File: src/rtl/cpu_types_pkg.sv
`default_nettype none
// ============================================================================
// Package   : cpu_types_pkg
// Purpose   : Shared CPU-side types: data word, RAM handshake state and the
//             memory arbiter state encoding, plus a watchdog width helper.
// Revision  : 1.0 - initial release
// ============================================================================
package cpu_types_pkg;

  localparam int WORD_W = 32;

  typedef logic [WORD_W-1:0] word_t;

  // RAM handshake state reported by the memory model/controller
  typedef enum logic [1:0] {
    FREE   = 2'b00,
    BUSY   = 2'b01,
    ACCESS = 2'b10,
    ERROR  = 2'b11
  } ramstate_t;

  // Memory arbiter FSM encoding (explicit 2-bit values)
  typedef enum logic [1:0] {
    IDLE  = 2'b00,
    GNT_I = 2'b01,
    GNT_D = 2'b10
  } arb_state_t;

  // Watchdog counter width: wide enough to hold TIMEOUT, never below 8 bits
  function automatic int wdog_width(input int timeout);
    int w;
    w = $clog2(timeout + 1);
    return (w < 8) ? 8 : w;
  endfunction

endpackage
`default_nettype wire

File: src/rtl/arb_watchdog.sv
`default_nettype none
// ============================================================================
// Module    : arb_watchdog
// Purpose   : Saturating grant-cycle counter with a sticky timeout flag. The
//             flag sets on the edge where the count reaches TIMEOUT and is
//             only cleared by reset.
// Revision  : 1.0 - initial release
// ============================================================================
module arb_watchdog #(
  parameter int TIMEOUT = 255,
  parameter int CNT_W   = 8
) (
  input  logic clk,
  input  logic i_nrst,
  input  logic i_clear,
  input  logic i_enable,
  output logic o_flag
);

  localparam logic [CNT_W-1:0] C_CNT_MAX   = '1;
  localparam logic [CNT_W-1:0] C_CNT_LIMIT = CNT_W'(TIMEOUT);

  logic [CNT_W-1:0] r_count;
  logic [CNT_W-1:0] w_count_nxt;
  logic             r_flag;

  // Next count: clear wins, otherwise saturating increment while enabled
  always_comb begin
    w_count_nxt = r_count;
    if (i_clear) begin
      w_count_nxt = '0;
    end else if (i_enable && (r_count != C_CNT_MAX)) begin
      w_count_nxt = r_count + 1'b1;
    end
  end

  // Count register and sticky flag; flag rises together with the count
  always_ff @(posedge clk) begin
    if (!i_nrst) begin
      r_count <= '0;
      r_flag  <= 1'b0;
    end else begin
      r_count <= w_count_nxt;
      if (i_enable && !i_clear && (w_count_nxt >= C_CNT_LIMIT)) begin
        r_flag <= 1'b1;
      end
    end
  end

  assign o_flag = r_flag;

endmodule
`default_nettype wire

File: src/rtl/mem_arbiter.sv
`default_nettype none
// ============================================================================
// Module    : mem_arbiter
// Purpose   : Two-requester (instruction/data) arbiter in front of a single
//             RAM port. Registered selection, non-preemptive grants, abort on
//             request drop, watchdog with sticky timeout flag.
// Options   : MEM_ARB_RR_EN - when defined, ties in IDLE go to the requester
//             not served last; otherwise data always has priority.
// Revision  : 1.0 - initial release
// ============================================================================
module mem_arbiter
  import cpu_types_pkg::*;
#(
  parameter int TIMEOUT = 255
) (
  input  logic        CLK,
  input  logic        nRST,
  input  logic        iREN,
  input  logic [31:0] iaddr,
  output logic [31:0] iload,
  output logic        iwait,
  input  logic        dREN,
  input  logic        dWEN,
  input  logic [31:0] daddr,
  input  logic [31:0] dstore,
  output logic [31:0] dload,
  output logic        dwait,
  output logic        ramREN,
  output logic        ramWEN,
  output logic [31:0] ramaddr,
  output logic [31:0] ramstore,
  input  logic [31:0] ramload,
  input  ramstate_t   ramstate,
  output logic        tmo_err
);

  localparam int C_WDOG_W = wdog_width(TIMEOUT);

  arb_state_t r_state;
  arb_state_t w_state_nxt;
  logic       w_dreq;
  logic       w_ireq;
  logic       w_done;
  logic       w_in_grant;
  logic       w_pick_d;

  assign w_dreq     = dREN | dWEN;
  assign w_ireq     = iREN;
  assign w_done     = (ramstate == ACCESS);
  assign w_in_grant = (r_state != IDLE);

`ifdef MEM_ARB_RR_EN
  logic r_last_d;

  // Remember which side completed last so a tie goes to the other one
  always_ff @(posedge CLK) begin
    if (!nRST) begin
      r_last_d <= 1'b0;
    end else if ((r_state == GNT_D) && w_done) begin
      r_last_d <= 1'b1;
    end else if ((r_state == GNT_I) && w_done) begin
      r_last_d <= 1'b0;
    end
  end

  assign w_pick_d = w_dreq & (~w_ireq | ~r_last_d);
`else
  assign w_pick_d = w_dreq;
`endif

  // Next-state: arbitrate from IDLE, leave a grant on completion or abort
  always_comb begin
    w_state_nxt = r_state;
    case (r_state)
      IDLE: begin
        if (w_dreq || w_ireq) begin
          w_state_nxt = w_pick_d ? GNT_D : GNT_I;
        end
      end
      GNT_D: begin
        if (!w_dreq || w_done) begin
          w_state_nxt = IDLE;
        end
      end
      GNT_I: begin
        if (!w_ireq || w_done) begin
          w_state_nxt = IDLE;
        end
      end
      default: w_state_nxt = IDLE;
    endcase
  end

  // State register
  always_ff @(posedge CLK) begin
    if (!nRST) begin
      r_state <= IDLE;
    end else begin
      r_state <= w_state_nxt;
    end
  end

  // RAM-side drive; enables are qualified by the live request so an abort
  // never issues a stray access in the cycle the request drops
  always_comb begin
    ramREN   = 1'b0;
    ramWEN   = 1'b0;
    ramaddr  = '0;
    ramstore = '0;
    case (r_state)
      GNT_D: begin
        ramWEN   = dWEN;
        ramREN   = dREN & ~dWEN;
        ramaddr  = daddr;
        ramstore = dstore;
      end
      GNT_I: begin
        ramREN  = iREN;
        ramaddr = iaddr;
      end
      default: ;
    endcase
  end

  assign iload = ramload;
  assign dload = ramload;
  assign iwait = ~((r_state == GNT_I) && w_done);
  assign dwait = ~((r_state == GNT_D) && w_done);

  // Watchdog is held clear outside a grant and counts stalled grant cycles
  arb_watchdog #(
    .TIMEOUT (TIMEOUT),
    .CNT_W   (C_WDOG_W)
  ) u_wdog (
    .clk      (CLK),
    .i_nrst   (nRST),
    .i_clear  (~w_in_grant),
    .i_enable (w_in_grant & ~w_done),
    .o_flag   (tmo_err)
  );

endmodule
`default_nettype wire

File: config.mk
export PLATFORM = ihp-sg13g2
export DESIGN_NAME = mem_arbiter
export DESIGN_NICKNAME = d
export VERILOG_FILES = /design/src/rtl/cpu_types_pkg.sv /design/src/rtl/arb_watchdog.sv /design/src/rtl/mem_arbiter.sv
export SDC_FILE = /design/constraint.sdc
export NUM_CORES = 1
export LEC_CHECK = 0
export BUFFER_PORTS_ARGS = -buffer_cell sg13g2_buf_2
export CAP_MARGIN = 15
export CORE_ASPECT_RATIO = 1.4
export CORE_MARGIN = 25
export CORE_UTILIZATION = 31
export CTS_CLUSTER_DIAMETER = 100
export DETAILED_ROUTE_END_ITERATION = 10
export GPL_TIMING_DRIVEN = 1
export PLACE_DENSITY = 0.83
export SLEW_MARGIN = 20
export SYNTH_ARGS = -nofsm -noshare
export SYNTH_HDL_FRONTEND = slang
export SYNTH_SLANG_ARGS = --single-unit
File: constraint.sdc
create_clock -name CLK -period 1.6 [get_ports CLK]
set_clock_uncertainty 0.2 [all_clocks]
set_input_delay 0.24 -clock CLK [delete_from_list [all_inputs] [get_ports CLK]]
set_output_delay 0.24 -clock CLK [all_outputs]
set_load 0.01 [all_outputs]
File: ihp-sg13g2_excerpts/config.mk
# Some lines of ihp-sg13g2/config.mk
# The design's config.mk overrides what is set with ?=.
export DONT_USE_CELLS += \
sg13g2_lgcp_1 \
sg13g2_sighold \
sg13g2_slgcp_1 \
sg13g2_dfrbp_2
export CORE_MARGIN ?= 17.5
export PLACE_DENSITY ?= 0.65
export MIN_ROUTING_LAYER    ?= Metal2
export MAX_ROUTING_LAYER    ?= Metal5
File: ihp-sg13g2_excerpts/tech.lef
# Some lines of ihp-sg13g2/lef/sg13g2_tech.lef
LAYER Metal1
  TYPE ROUTING ;
  DIRECTION HORIZONTAL ;
  PITCH 0.42 ;
  WIDTH 0.16 ;
END Metal1
LAYER Metal2
  TYPE ROUTING ;
  DIRECTION VERTICAL ;
  PITCH 0.48 ;
  WIDTH 0.20 ;
END Metal2
LAYER Metal3
  TYPE ROUTING ;
  DIRECTION HORIZONTAL ;
  PITCH 0.42 ;
  WIDTH 0.20 ;
END Metal3
LAYER Metal4
  TYPE ROUTING ;
  DIRECTION VERTICAL ;
  PITCH 0.48 ;
  WIDTH 0.20 ;
END Metal4
LAYER Metal5
  TYPE ROUTING ;
  DIRECTION HORIZONTAL ;
  PITCH 0.42 ;
  WIDTH 0.20 ;
END Metal5
# Some lines of ihp-sg13g2/lef/sg13g2_stdcell.lef
SITE CoreSite
  CLASS CORE ;
  SIZE 0.48 BY 3.78 ;
END CoreSite
File: ihp-sg13g2_excerpts/setRC.tcl
# Some lines of ihp-sg13g2/setRC.tcl
# kohm/um and pF/um, for estimates until the routed wires are extracted.
set_layer_rc -layer Metal2 -resistance 2.53519E-03 -capacitance 1.69121E-04
set_layer_rc -layer Metal3 -resistance 1.54329E-03 -capacitance 1.82832E-04
set_layer_rc -layer Metal4 -resistance 6.31424E-04 -capacitance 1.66454E-04
set_layer_rc -layer Metal5 -resistance 6.84051E-04 -capacitance 8.57431E-05
set_wire_rc -signal -resistance 2.07259E-03 -capacitance 1.73072E-04
set_wire_rc -clock -resistance 2.48603E-03 -capacitance 1.44812E-04
File: ihp-sg13g2_excerpts/cells.lib
/* An excerpt, not the whole library; the values are those that the flow read. Cells: for some kinds
   of gate, the type with the most instances after synthesis (run 1). It also covers part of the
   worst setup path after layout (run 1). Delay tables are given for some arcs of that path. Further
   tables are examples, with their first few index points only. Other cells, attributes and tables
   are omitted. */
/* ihp-sg13g2/lib/sg13g2_stdcell_typ_1p20V_25C.lib */
library (sg13g2_stdcell_typ_1p20V_25C) {
  delay_model : table_lookup;
  capacitive_load_unit (1,pf);
  leakage_power_unit : "1pW";
  time_unit : "1ns";
  voltage_unit : "1V";
  input_threshold_pct_fall : 50;
  input_threshold_pct_rise : 50;
  nom_temperature : 25;
  nom_voltage : 1.2;
  output_threshold_pct_fall : 50;
  output_threshold_pct_rise : 50;
  slew_lower_threshold_pct_fall : 20;
  slew_lower_threshold_pct_rise : 20;
  slew_upper_threshold_pct_fall : 80;
  slew_upper_threshold_pct_rise : 80;
  operating_conditions (sg13g2_stdcell_typ_1p20V_25C) {
    process : 1;
    temperature : 25;
    voltage : 1.2;
  }
  power_lut_template (POWER_7x7ds1) {
    variable_1 : input_transition_time;
    variable_2 : total_output_net_capacitance;
  }
  lu_table_template (TIMING_DELAY_7x7ds1) {
    variable_1 : input_net_transition;
    variable_2 : total_output_net_capacitance;
  }
  cell (sg13g2_and2_1) {
    area : 9.072;
    cell_leakage_power : 137.61;
    pin (X) {
      direction : "output";
      function : "(A*B)";
      internal_power () {
        related_pin : "B";
        rise_power (POWER_7x7ds1) {
          index_1 ("0.0186, 0.0966");
          index_2 ("0.001, 0.0234, 0.039");
          values ( \
            "0.00794628, 0.00835555, 0.00835794", \
            "0.00769558, 0.00806195, 0.00815991" \
          );
        }
      }
    }
    pin (A) {
      direction : "input";
      capacitance : 0.00254256;
    }
    pin (B) {
      direction : "input";
      capacitance : 0.00253612;
    }
  }
  cell (sg13g2_buf_1) {
    area : 7.2576;
    cell_leakage_power : 110.317;
    pin (X) {
      direction : "output";
      function : "A";
      internal_power () {
        related_pin : "A";
        rise_power (POWER_7x7ds1) {
          index_1 ("0.0186, 0.0966");
          index_2 ("0.001, 0.0234");
          values ( \
            "0.00571442, 0.00612442", \
            "0.00544305, 0.00577911" \
          );
        }
      }
    }
    pin (A) {
      direction : "input";
      capacitance : 0.00226339;
    }
  }
  cell (sg13g2_dfrbpq_1) {
    area : 48.9888;
    pin (Q) {
      direction : "output";
      function : "IQ";
      timing () {
        related_pin : "CLK";
        timing_sense : non_unate;
        timing_type : rising_edge;
        cell_rise (TIMING_DELAY_7x7ds1) {
          index_1 ("0.0186, 0.0966, 0.174, 0.3294, 0.6408, 1.263, 2.5074");
          index_2 ("0.001, 0.0234, 0.039, 0.0648, 0.108, 0.18, 0.3");
          values ( \
            "0.156312, 0.221556, 0.264872, 0.336742, 0.456284, 0.655461, 0.98727", \
            "0.193883, 0.259702, 0.303134, 0.374646, 0.494267, 0.693571, 1.02603", \
            "0.219552, 0.28525, 0.328671, 0.400172, 0.519756, 0.718981, 1.05283", \
            "0.258003, 0.323679, 0.367198, 0.438686, 0.558207, 0.75734, 1.0894", \
            "0.313349, 0.378983, 0.422406, 0.494019, 0.613563, 0.812697, 1.14462", \
            "0.389671, 0.455303, 0.498808, 0.570266, 0.689911, 0.889149, 1.22102", \
            "0.492522, 0.55849, 0.601935, 0.673454, 0.793027, 0.992345, 1.32417" \
          );
        }
      }
    }
    pin (CLK) {
      direction : "input";
      capacitance : 0.00276968;
    }
    pin (D) {
      direction : "input";
      capacitance : 0.00141962;
    }
    pin (RESET_B) {
      direction : "input";
      capacitance : 0.00508666;
    }
    ff (IQ,IQN) {
      clear : "RESET_B'";
      clocked_on : "CLK";
      next_state : "D";
    }
  }
  cell (sg13g2_inv_1) {
    area : 5.4432;
    cell_leakage_power : 63.0032;
    pin (Y) {
      direction : "output";
      function : "!(A)";
    }
    pin (A) {
      direction : "input";
      capacitance : 0.00286745;
    }
  }
  cell (sg13g2_nor2b_2) {
    area : 12.7008;
    pin (Y) {
      direction : "output";
      function : "!(A+!B_N)";
      timing () {
        related_pin : "B_N";
        timing_sense : positive_unate;
        timing_type : combinational;
        cell_rise (TIMING_DELAY_7x7ds1) {
          index_1 ("0.0186, 0.0966, 0.174, 0.3294, 0.6408, 1.263, 2.5074");
          index_2 ("0.001, 0.0468, 0.078, 0.1296, 0.216, 0.36, 0.6");
          values ( \
            "0.0785573, 0.213982, 0.30378, 0.452294, 0.700361, 1.11411, 1.80351", \
            "0.116584, 0.252127, 0.34221, 0.490906, 0.739416, 1.15316, 1.84362", \
            "0.14183, 0.278166, 0.368214, 0.51686, 0.765546, 1.17908, 1.86885", \
            "0.178896, 0.316831, 0.406917, 0.555457, 0.803968, 1.21797, 1.90772", \
            "0.230183, 0.372619, 0.462722, 0.611102, 0.859727, 1.27363, 1.96328", \
            "0.299348, 0.451771, 0.541562, 0.690273, 0.938432, 1.35275, 2.04218", \
            "0.39223, 0.563752, 0.653312, 0.801278, 1.05065, 1.46385, 2.15312" \
          );
        }
      }
    }
    pin (A) {
      direction : "input";
      capacitance : 0.00567165;
    }
    pin (B_N) {
      direction : "input";
      capacitance : 0.00268047;
    }
  }
}
# Yosys cells after proc, flatten, opt, wreduce, memory -nomap -nowiden
# Index checks and enable logic that the tools add are counted.
# op_classes
addsub,1
mux,11
order_cmp,1
bitwise,7
reduce_logical,13
eq_ne,7
# ops
operator,n
32-bit case mux with 2 select lines,1
32-bit two-way mux,1
8-bit two-way mux,2
8-bit by 1-bit adder with 8-bit output (second input constant),1
8-bit greater-or-equal comparator (second input constant),1
2-bit two-way mux,4
8-bit != test (second input constant),1
2-bit != test (second input constant),3
2-bit case mux with 3 select lines,1
1-bit logical AND,5
2-bit equality test (second input constant),2
1-bit inverter,4
1-bit logical OR,3
3-bit AND reduction,1
1-bit AND,2
2-bit by 1-bit equality test with 1-bit output (second input constant),1
1-bit zero test,2
2-bit zero test,1
1-bit case mux with 2 select lines,1
2-bit nonzero test,1
1-bit two-way mux,1
1-bit bitwise OR,1
# totals
regBits,11
elab_cells,43
out_inout_bits,133
in_bits,135

# Depth between registers and ports, before layout
# Gate-level depths: netlist (run 1).
# logic_depth
ltp_word,8
ltp_mapped,6
mapped_depth_nobuf,4

# Hierarchy
# A second synthesis (run 1) with hierarchy kept.
# unflattened
cells_unflattened,244
hier_area_um2,2778.4
# by_module_without_submodules
mod,cells_each,seq_area_each_um2,area_each_um2,n_inst
mem_arbiter,194,98.0,1893.0,1
arb_watchdog,50,440.9,885.4,1

# Worst setup path before layout (run 1)
# No wires, ideal clock.
# synth_path
kind,register to output
from,register r_state[1]
to,output port ramstore[22]
t_required_ns,1.160
path_stages_with_launch,6
setup_slack_ns,0.435
arrival_ns,0.725
n_path_buf,3
path_cell_list,dfrbpq_1 > nor2b_1 > buf_1 > buf_2 > buf_2 > and2_1
# synth_via
elab_chain_cells,2
# synth_lines
item,line,rtl
from (decl),mem_arbiter.sv:39,arb_state_t r_state;
from (signal assigned),mem_arbiter.sv:99,r_state <= w_state_nxt;
2-bit equality test,mem_arbiter.sv:110,case (r_state)
32-bit two-way mux,mem_arbiter.sv:110,
to (decl),mem_arbiter.sv:31,"output logic [31:0] ramstore,"
# Every way passes these cells.

# Worst setup path after layout (run 1)
# layout_path
from,register r_state[1]
to,output port ramstore[12]
# Same word-level chain as after synthesis.

# Use of the excerpt's cells after synthesis (run 1)
# synth_cell_usage
lib_cell,n,total_area_um2
buf_1,69,500.8
and2_1,37,335.7
inv_1,35,190.5
dfrbpq_1,11,538.9
other types (19),99,987.6
all cells,251,2553.4

# Slew, load and delay along the final worst setup path (run 1)
# Extracted parasitics: loads include the wires, and delays are computed at the effective capacitance, not at the whole load.
# layout_path_start
kind,register to output
launch_clk_at_ns,0.1714
# layout_path_arcs
lib_cell,pins,edges,wire_delay_in_ns,input_slew_ns,load_pF,arc_delay_ns
dfrbpq_1,CLK to Q,rise to rise,0.0000,0.0458,0.0215,0.2292
nor2b_2,B_N to Y,rise to rise,0.0001,0.0944,0.0103,0.1431
buf_2,A to X,rise to rise,0.0001,0.0694,0.0371,0.1354
buf_1,A to X,rise to rise,0.0015,0.0852,0.0298,0.1620
and2_1,B to X,rise to rise,0.0006,0.1276,0.0044,0.1210
buf_2,A to X,rise to rise,0.0000,0.0335,0.0178,0.0889
# layout_capture
arrival_ns,1.0536
t_required_ns,1.1600
setup_slack_ns,0.1064

==> results of run 1 <==
==> area by class of cell <==
| cell class | instances | share of cell area |
|---|---|---|
| clock buffer | 3 | 0.01148 |
| clock inverter | 1 | 0.001435 |
| inverter | 35 | 0.05022 |
| multi-input combinational | 126 | 0.3223 |
| sequential | 11 | 0.1420 |
| tie | 11 | 0.02104 |
| timing repair buffer | 191 | 0.4515 |
==> critical path, stage by stage, from the launching register on <==
cell and delay [ns]:
dfrbpq_1 0.23, nor2b_2 0.14, buf_2 0.14, buf_1 0.16, and2_1 0.12, buf_2 0.09
==> routing by layer <==
metal,vias to the layer above,wire length [um]
Metal2,854,5961
Metal1,1002,-
Metal3,69,4575
Metal4,0,599
Metal5,-,0
==> how the worst min path moves through the flow <==
| stage | to | cells after the start | from | slack (ns) |
|---|---|---|---|---|
| after floorplan | r_state[0] | 1 | r_state[1] | 0.07 |
| after global placement | u_wdog.o_flag | 2 | u_wdog.o_flag | 0.08 |
| after detailed placement | u_wdog.o_flag | 2 | u_wdog.o_flag | 0.09 |
| after CTS | r_state[0] | 3 | iREN | 0.04 |
| after global routing | r_state[0] | 3 | iREN | 0.04 |
| final | r_state[0] | 3 | iREN | 0.03 |
==> metrics by stage <==
| step | instances | util |
|---|---|---|
| after CTS | 378 | 0.4706 |
| after global placement | 374 | 0.4645 |
| final | 378 | 0.4726 |
| after detailed placement | 374 | 0.4645 |
| after floorplan | 261 | - |
| after global routing | 378 | 0.4726 |
==> state kept, by name, indices dropped and copies added (netlist names) <==
| register | flops |
|---|---|
| r_state | 2 |
| u_wdog.r_count | 8 |
| u_wdog.o_flag | 1 |
==> logic make-up (layout without fill, tap and decap cells) <==
kind of cell | after synthesis | count (layout)
buf+inv | 113 | 230
simple gates | 77 | 77
compound gates | 49 | 49
flops | 11 | 11
other cells | 1 | 11
==> placed cells by master, fill, tap and decap left out <==
cell type,count
nand3_1,3
nor2b_2,2
nand2_2,1
nand2b_1,2
nor2_2,1
dfrbpq_1,11
nand2_1,7
a21oi_1,9
buf_1,11
buf_4,3
or3_1,3
buf_2,180
nand4_1,6
and2_1,37
nand2b_2,1
or2_1,2
a22oi_1,33
nor3_1,4
tiehi,11
nor2_1,3
o21ai_1,7
inv_1,36
nor2b_1,5
==> power groups by stage <==
stage | Combinational [mW] | Sequential [mW] | Clock [mW]
floorplan | 0.171 | 0.382 | 0
global placement | 0.293 | 0.382 | 0
detailed placement | 0.297 | 0.383 | 0
CTS | 0.299 | 0.378 | 0.136
global route | 0.327 | 0.378 | 0.149
finish | 0.301 | 0.378 | 0.132
==> timing repair <==
action,in CTS,in global routing
setup endpoints to repair,0,35
gates resized for setup,0,7
hold buffers,0,0
==> impl_metrics.toml, run 1 <==
[outcome]
status = "completed"

[routing]
vias = 1925
dr.pass1.iters = 4
drc = 0
viasPerCell = 5.093
antenna_left = 0
wire_per_inst_um = 29.46
dr.first_iter.drc_count = 134
drt_wl_total_um = 11140

[clock_tree]
clkSinkCount = 11
cts_setup_buffers = 0
cts_made_buffers = 3
cts.clk_slew.worst_paths_ns = 0.05
clk-insertion-delay-late_ns = 0.17
clock_path_buffers = 2
htree_levels = 1
cts-root-buf = "buf_4"
cts_tree = "done"

[critical_path]
worstSetupEndpointType = "output port"
critical_path_class = "reg -> out"
startpoint = "r_state[1]"
start_kind = "flip-flop"
r2r_start = "r_state[0]"
crit_end = "ramstore[12]"
worstPathArrival_ns = 1.05
path_max_fanout = 8
reg2reg_depth = 5
r2r_end = "u_wdog.r_count[5]"
ff2ff_setup_slack_ns = 0.20
cp.required_ns = 1.16

[global_routing]
grt_max_degree = 9
grt_pass1_wl_um = 14550
grt.metal4_usage = 0.01289
grt_pass1_vias = 1788
grt.overflow.total = 0
grtUsagemetal2 = 0.1824
grt_use_metal3 = 0.09486
antenna_found_initial = 0
track_usage = 0.06936
busiest_layer = "Metal2"

[synth]
synthFlopType = "dfrbpq_1"
synth_comb_area_leader = "buffers and inverters"
syn_inst = 251
synth_compound_area_frac = 0.1971
synth.area.mux_share = 0
synth.most_common_cell = "buf_1"
yosys.area_share.xor_xnor = 0
yosysSeqAreaShare = 0.2110
ys.warnings.count = 1
yosysTopAreaCellShare = 0.2110
yosysTopAreaCell = "dfrbpq_1"
synth.area.top_cells = "dfrbpq_1 21%, buf_1 20%, a22oi_1 14%"
ys_types = 23
synth_common_cells = "69 x buf_1, 37 x and2_1, 35 x inv_1, 33 x a22oi_1, 11 x dfrbpq_1"
synth_area_per_cell_um2 = 10.18
synthSimpleGateAreaFrac = 0.2785
ys_seq_elements = 11
synth_area_um2 = 2555

[power_and_ir_drop]
combPwrFrac = 0.371
power_density_nw_per_um2 = 213.8
p_leak_nw = 285.1
net-switching-power_mw = 0.2046
power_frac_clock = 0.163
vdd_drop_max_uv = 5289
seq_power_share = 0.466
power_mw = 0.8110
p_sw_frac = 0.2522
p_int_mw = 0.6061

[sta]
setup_ws_ns = 0.1064
tns_ns = 0
fmaxAchievable_mhz = 669.5
fin_crit_ns = 1.494
fin_crit_sh = 0.9335
max_slew.worst_pin.slew_ns = 0.2498
whs_ns = 0.03459
grt_setup_unrepaired = "no"
drv_fanout = 0
slew_viol_final = 0
hold_viol = 0
max_slew_margin = 0.9004
setup_violations = 0

[die]
core_area_um2 = 8027
fp.dieH_um = 157.4
die-area_um2 = 19950
start_util = 0.3183
die_w_um = 126.7
std_cell_rows = 28
io_pins = 268
tap_cells = 0

[layout]
multiInputGateArea_um2 = 1223
fillerInstances = 526
n_antenna_cell = 0
seq_area_um2 = 538.9
layout-drive-gt1-share = 0.4974
area_delta_synth_final_pct = 48.51
fin_area_um2 = 3794
fin_nets = 514

[placement]
postPlaceCellArea_um2 = 3729
hpwlAfterDp_um = 10110
gp_congestion = 0.6393
port_buffers = 171
place_ws_ns = 0.2290

[worst_hold_path]
worstHoldPathType = "in -> reg"

[run]
maxCapViolCount = 0
Power figures use the tool's default switching activity.
==> run 2, diff against run 1 <==
--- a/config.mk
+++ b/config.mk
@@ -7,13 +7,15 @@
 export LEC_CHECK = 0
 export BUFFER_PORTS_ARGS = -buffer_cell sg13g2_buf_2
 export CAP_MARGIN = 15
+export CELL_PAD_IN_SITES_DETAIL_PLACEMENT = 0
+export CELL_PAD_IN_SITES_GLOBAL_PLACEMENT = 2
 export CORE_ASPECT_RATIO = 1.4
 export CORE_MARGIN = 25
-export CORE_UTILIZATION = 31
+export CORE_UTILIZATION = 12
 export CTS_CLUSTER_DIAMETER = 100
 export DETAILED_ROUTE_END_ITERATION = 10
 export GPL_TIMING_DRIVEN = 1
-export PLACE_DENSITY = 0.83
+export PLACE_DENSITY_LB_ADDON = 0.1
 export SLEW_MARGIN = 20
 export SYNTH_ARGS = -nofsm -noshare
 export SYNTH_HDL_FRONTEND = slang
==> impl_metrics.toml, run 2 (same netlist as run 1, synthesis figures left out) <==
[placement]
place_ws_ns = 0.1930
hpwlAfterDp_um = 11500
gp_congestion = 0.6135
port_buffers = 171

[die]
die_w_um = 173.3
start_util = 0.1227
fp.dieH_um = 222.6
std_cell_rows = 45
tap_cells = 0
io_pins = 268
core_area_um2 = 20820
die-area_um2 = 38590

[clock_tree]
cts.clk_slew.worst_paths_ns = 0.03
htree_levels = 1
clkSinkCount = 11
cts_resized = 0
cts_setup_buffers = 0
cts.hold.buffers_added = 0
clock_path_buffers = 2
cts_made_buffers = 3
cts-root-buf = "buf_8"
cts_tree = "done"
clk-insertion-delay-late_ns = 0.13

[sta]
grt_setup_unrepaired = "no"
tns_ns = 0
slew_viol_final = 0
setup_violations = 0
fin_crit_sh = 0.9376
max_slew.worst_pin.slew_ns = 0.1811
hold_viol = 0
fmaxAchievable_mhz = 666.6
drv_fanout = 0
max_slew_margin = 0.9278
fin_crit_ns = 1.500
setup_ws_ns = 0.09982
whs_ns = 0.08074

[critical_path]
start_kind = "flip-flop"
path_max_fanout = 7
worstPathArrival_ns = 1.06
critical_path_class = "reg -> out"
worstSetupEndpointType = "output port"
cp.required_ns = 1.16

[layout]
largest-register = "u_wdog.r_count"
layout_common_cells = "182 x buf_2, 37 x and2_1, 36 x inv_1, 33 x a22oi_1"
fin_nets = 514
layout-drive-gt1-share = 0.5026
n_antenna_cell = 0
largest_reg_flops = 8
fillerInstances = 1596
area_delta_synth_final_pct = 50.71
final_common_cell = "buf_2"

[routing]
drc = 0
antenna_left = 0
vias = 1872
wire_per_inst_um = 33.41
viasPerCell = 4.952
dr.pass1.iters = 4
drt_wl_total_um = 12630
dr.first_iter.drc_count = 92
routed-wl-metal3_um = 6732
metal2_length_um = 5755
dr_wl_metal4_um = 142

[global_routing]
track_usage = 0.04140
grt.overflow.total = 0
grt_max_degree = 9
antenna_found_initial = 0
grt_pass1_vias = 1925
grt_pass1_wl_um = 16890

[outcome]
status = "completed"

[power_and_ir_drop]
power_mw = 0.9101
power_density_nw_per_um2 = 236.4
vdd_drop_max_uv = 1102
p_leak_nw = 1065

[run]
maxCapViolCount = 0

[worst_hold_path]
worstHoldPathType = "in -> reg"
-- run 2: routing by layer --
| metal | track usage | share of wire | vias up |
|---|---|---|---|
| Metal1 | - | - | 1001 |
| Metal2 | 0.08540 | 0.46 | 847 |
| Metal3 | 0.07821 | 0.53 | 24 |
| Metal5 | 0 | 0 | - |
| Metal4 | 0.002698 | 0.011 | 0 |
-- run 2: path summary, 6_finish.rpt --
path	start	end	slack [ns]	cells past startpoint
setup / recovery	r_state[1]	ramaddr[6]	0.1	7
hold / removal	iREN	r_state[0]	0.08	3
setup reg to reg	r_state[0]	u_wdog.r_count[4]	0.31	5
hold reg to reg	u_wdog.o_flag	u_wdog.o_flag	0.09	2
-- run 2: final cells by class --
class / count / area (um2) / share of cell area
Multi-Input combinational cell: 126 / 1216 / 0.3157
Sequential cell: 11 / 538.9 / 0.1400
Clock inverter: 1 / 5.443 / 0.001414
Timing Repair Buffer: 191 / 1749 / 0.4543
Inverter: 35 / 190.5 / 0.04948
Tie cell: 11 / 79.83 / 0.02074
Clock buffer: 3 / 70.76 / 0.01838
-- run 2: metrics by stage --
| stage | cell area, um2 | std cells | utilization |
|---|---|---|---|
| floorplan | 2627 | 261 | - |
| global placement | 3763 | 374 | 0.1807 |
| detailed placement | 3763 | 374 | 0.1807 |
| CTS | 3839 | 378 | 0.1844 |
| global route | 3850 | 378 | 0.1849 |
| finish | 3850 | 378 | 0.1849 |
-- run 2: critical path: stages, from the launching register on --
cell and delay (ns):
dfrbpq_1 0.21, nor2b_1 0.15, buf_8 0.11, buf_2 0.11, buf_2 0.13, a22oi_1 0.07
inv_1 0.04, buf_2 0.09
-- run 2: power breakdown --
group,switching [mW],internal [mW]
Clock,0.0761,0.140
Sequential,0.00294,0.376
Combinational,0.147,0.166
Total,0.226,0.683
==> run 3, diff against run 2 <==
--- a/config.mk
+++ b/config.mk
@@ -9,7 +9,6 @@
 export CAP_MARGIN = 15
 export CELL_PAD_IN_SITES_DETAIL_PLACEMENT = 0
 export CELL_PAD_IN_SITES_GLOBAL_PLACEMENT = 2
-export CORE_ASPECT_RATIO = 1.4
 export CORE_MARGIN = 25
 export CORE_UTILIZATION = 12
 export CTS_CLUSTER_DIAMETER = 100
==> impl_metrics.toml, run 3 (same netlist as run 1, synthesis figures left out) <==
[outcome]
status = "completed"

[die]
die-area_um2 = 38380
fp.dieH_um = 195.9
die_w_um = 195.9
std_cell_rows = 38
io_pins = 268
start_util = 0.1223
tap_cells = 0
core_area_um2 = 20890

[layout]
largest-register = "u_wdog.r_count"
largest_reg_flops = 8
layout_common_cells = "180 x buf_2, 37 x and2_1, 36 x inv_1, 33 x a22oi_1"
n_antenna_cell = 0
layout-drive-gt1-share = 0.4921
area_delta_synth_final_pct = 49.29
fin_cells = 378
fin_nets = 514
final_common_cell = "buf_2"
fin_util = 0.1826

[routing]
dr.pass1.iters = 4
drt_wl_total_um = 12430
vias = 1856
viasPerCell = 4.910
dr.first_iter.drc_count = 48
drc = 0
antenna_left = 0
wire_per_inst_um = 32.89

[critical_path]
worstPathArrival_ns = 1.00
worstSetupEndpointType = "output port"
path_max_fanout = 8
cp.required_ns = 1.16
critical_path_class = "reg -> out"
start_kind = "flip-flop"

[global_routing]
track_usage = 0.04067
grt_max_degree = 9
grt.overflow.total = 0
grt_use_metal3 = 0.07570
grt_pass1_wl_um = 16620
busiest_layer = "Metal2"
grtUsagemetal2 = 0.08684
antenna_found_initial = 0
grt_pass1_vias = 1915
grt.metal4_usage = 0.001031

[sta]
hold_viol = 0
setup_ws_ns = 0.1596
setup_violations = 0
fmaxAchievable_mhz = 694.3
grt_setup_unrepaired = "no"
max_slew_margin = 0.9364
slew_viol_final = 0
fin_crit_sh = 0.9002
drv_fanout = 0
max_slew.worst_pin.slew_ns = 0.1595
tns_ns = 0
fin_crit_ns = 1.440

[placement]
place_ws_ns = 0.1978
hpwlAfterDp_um = 11270
dp_cells = 374
gp_congestion = 0.6331
port_buffers = 171

[worst_hold_path]
worstHoldPathType = "in -> reg"

[power_and_ir_drop]
power_density_nw_per_um2 = 235.3
vdd_drop_max_uv = 1782
power_mw = 0.8973
p_leak_nw = 1076

[clock_tree]
cts-root-buf = "buf_8"
clk-insertion-delay-late_ns = 0.13
cts.hold.buffers_added = 0
cts_made_buffers = 3
clkSinkCount = 11
htree_levels = 1
clock_path_buffers = 2
cts_tree = "done"
cts.clk_slew.worst_paths_ns = 0.03

[run]
maxCapViolCount = 0
-- run 3: cell count changes in the layout (fill, tap and decap cells not counted) --
cell   before  now
buf_8       5    3
buf_2     182  180
buf_1       7   11
-- run 3: what timing repair did --
item / 4_1_cts / 5_1_grt
setup endpoints to repair: 0 / 40
setup buffers: 0 / 0
resized for setup: 0 / 8
-- run 3: routing by layer --
metal	wire, um	up-vias
Metal1	-	1000
Metal2	5951	823
Metal3	6392	33
Metal4	90	0
Metal5	0	-
-- run 3: worst paths after layout --
check,from,end,slack [ns],cells after the start
worst max-delay path,r_state[0],ramaddr[21],0.16,6
worst max register to register,r_state[0],u_wdog.r_count[6],0.29,5
worst min-delay path,iREN,r_state[0],0.08,3
worst min register to register,u_wdog.o_flag,u_wdog.o_flag,0.09,2
-- run 3: critical path: stages, from the launching register on --
cell      delay [ns]
dfrbpq_1        0.22
nor2b_1         0.12
buf_2           0.13
buf_1           0.16
a22oi_1         0.10
inv_1           0.04
buf_2           0.10
-- run 3: area by class of cell --
type                    instances  area, um2
clock buffers                   3      70.76
clock inverters                 1      5.443
fillers                      1594      17080
inverters                      35      190.5
multi-input cells             126       1216
flip-flops and latches         11      538.9
tie cells                      11      79.83
repair buffers                191       1713
-- run 3: power breakdown --
part / internal (mW) / switching, mW
logic: 0.160 / 0.143
clock network: 0.140 / 0.0733
registers: 0.376 / 0.00295
total: 0.677 / 0.220
-- run 3: through the flow --
| stage | area [um2] | hold WS [ns] |
|---|---|---|
| CTS | 3799 | 0.08055 |
| global placement | 3723 | 0.08330 |
| global route | 3814 | 0.09380 |
| detailed placement | 3723 | 0.08996 |
| floorplan | 2627 | 0.06894 |
| finish | 3814 | 0.07900 |
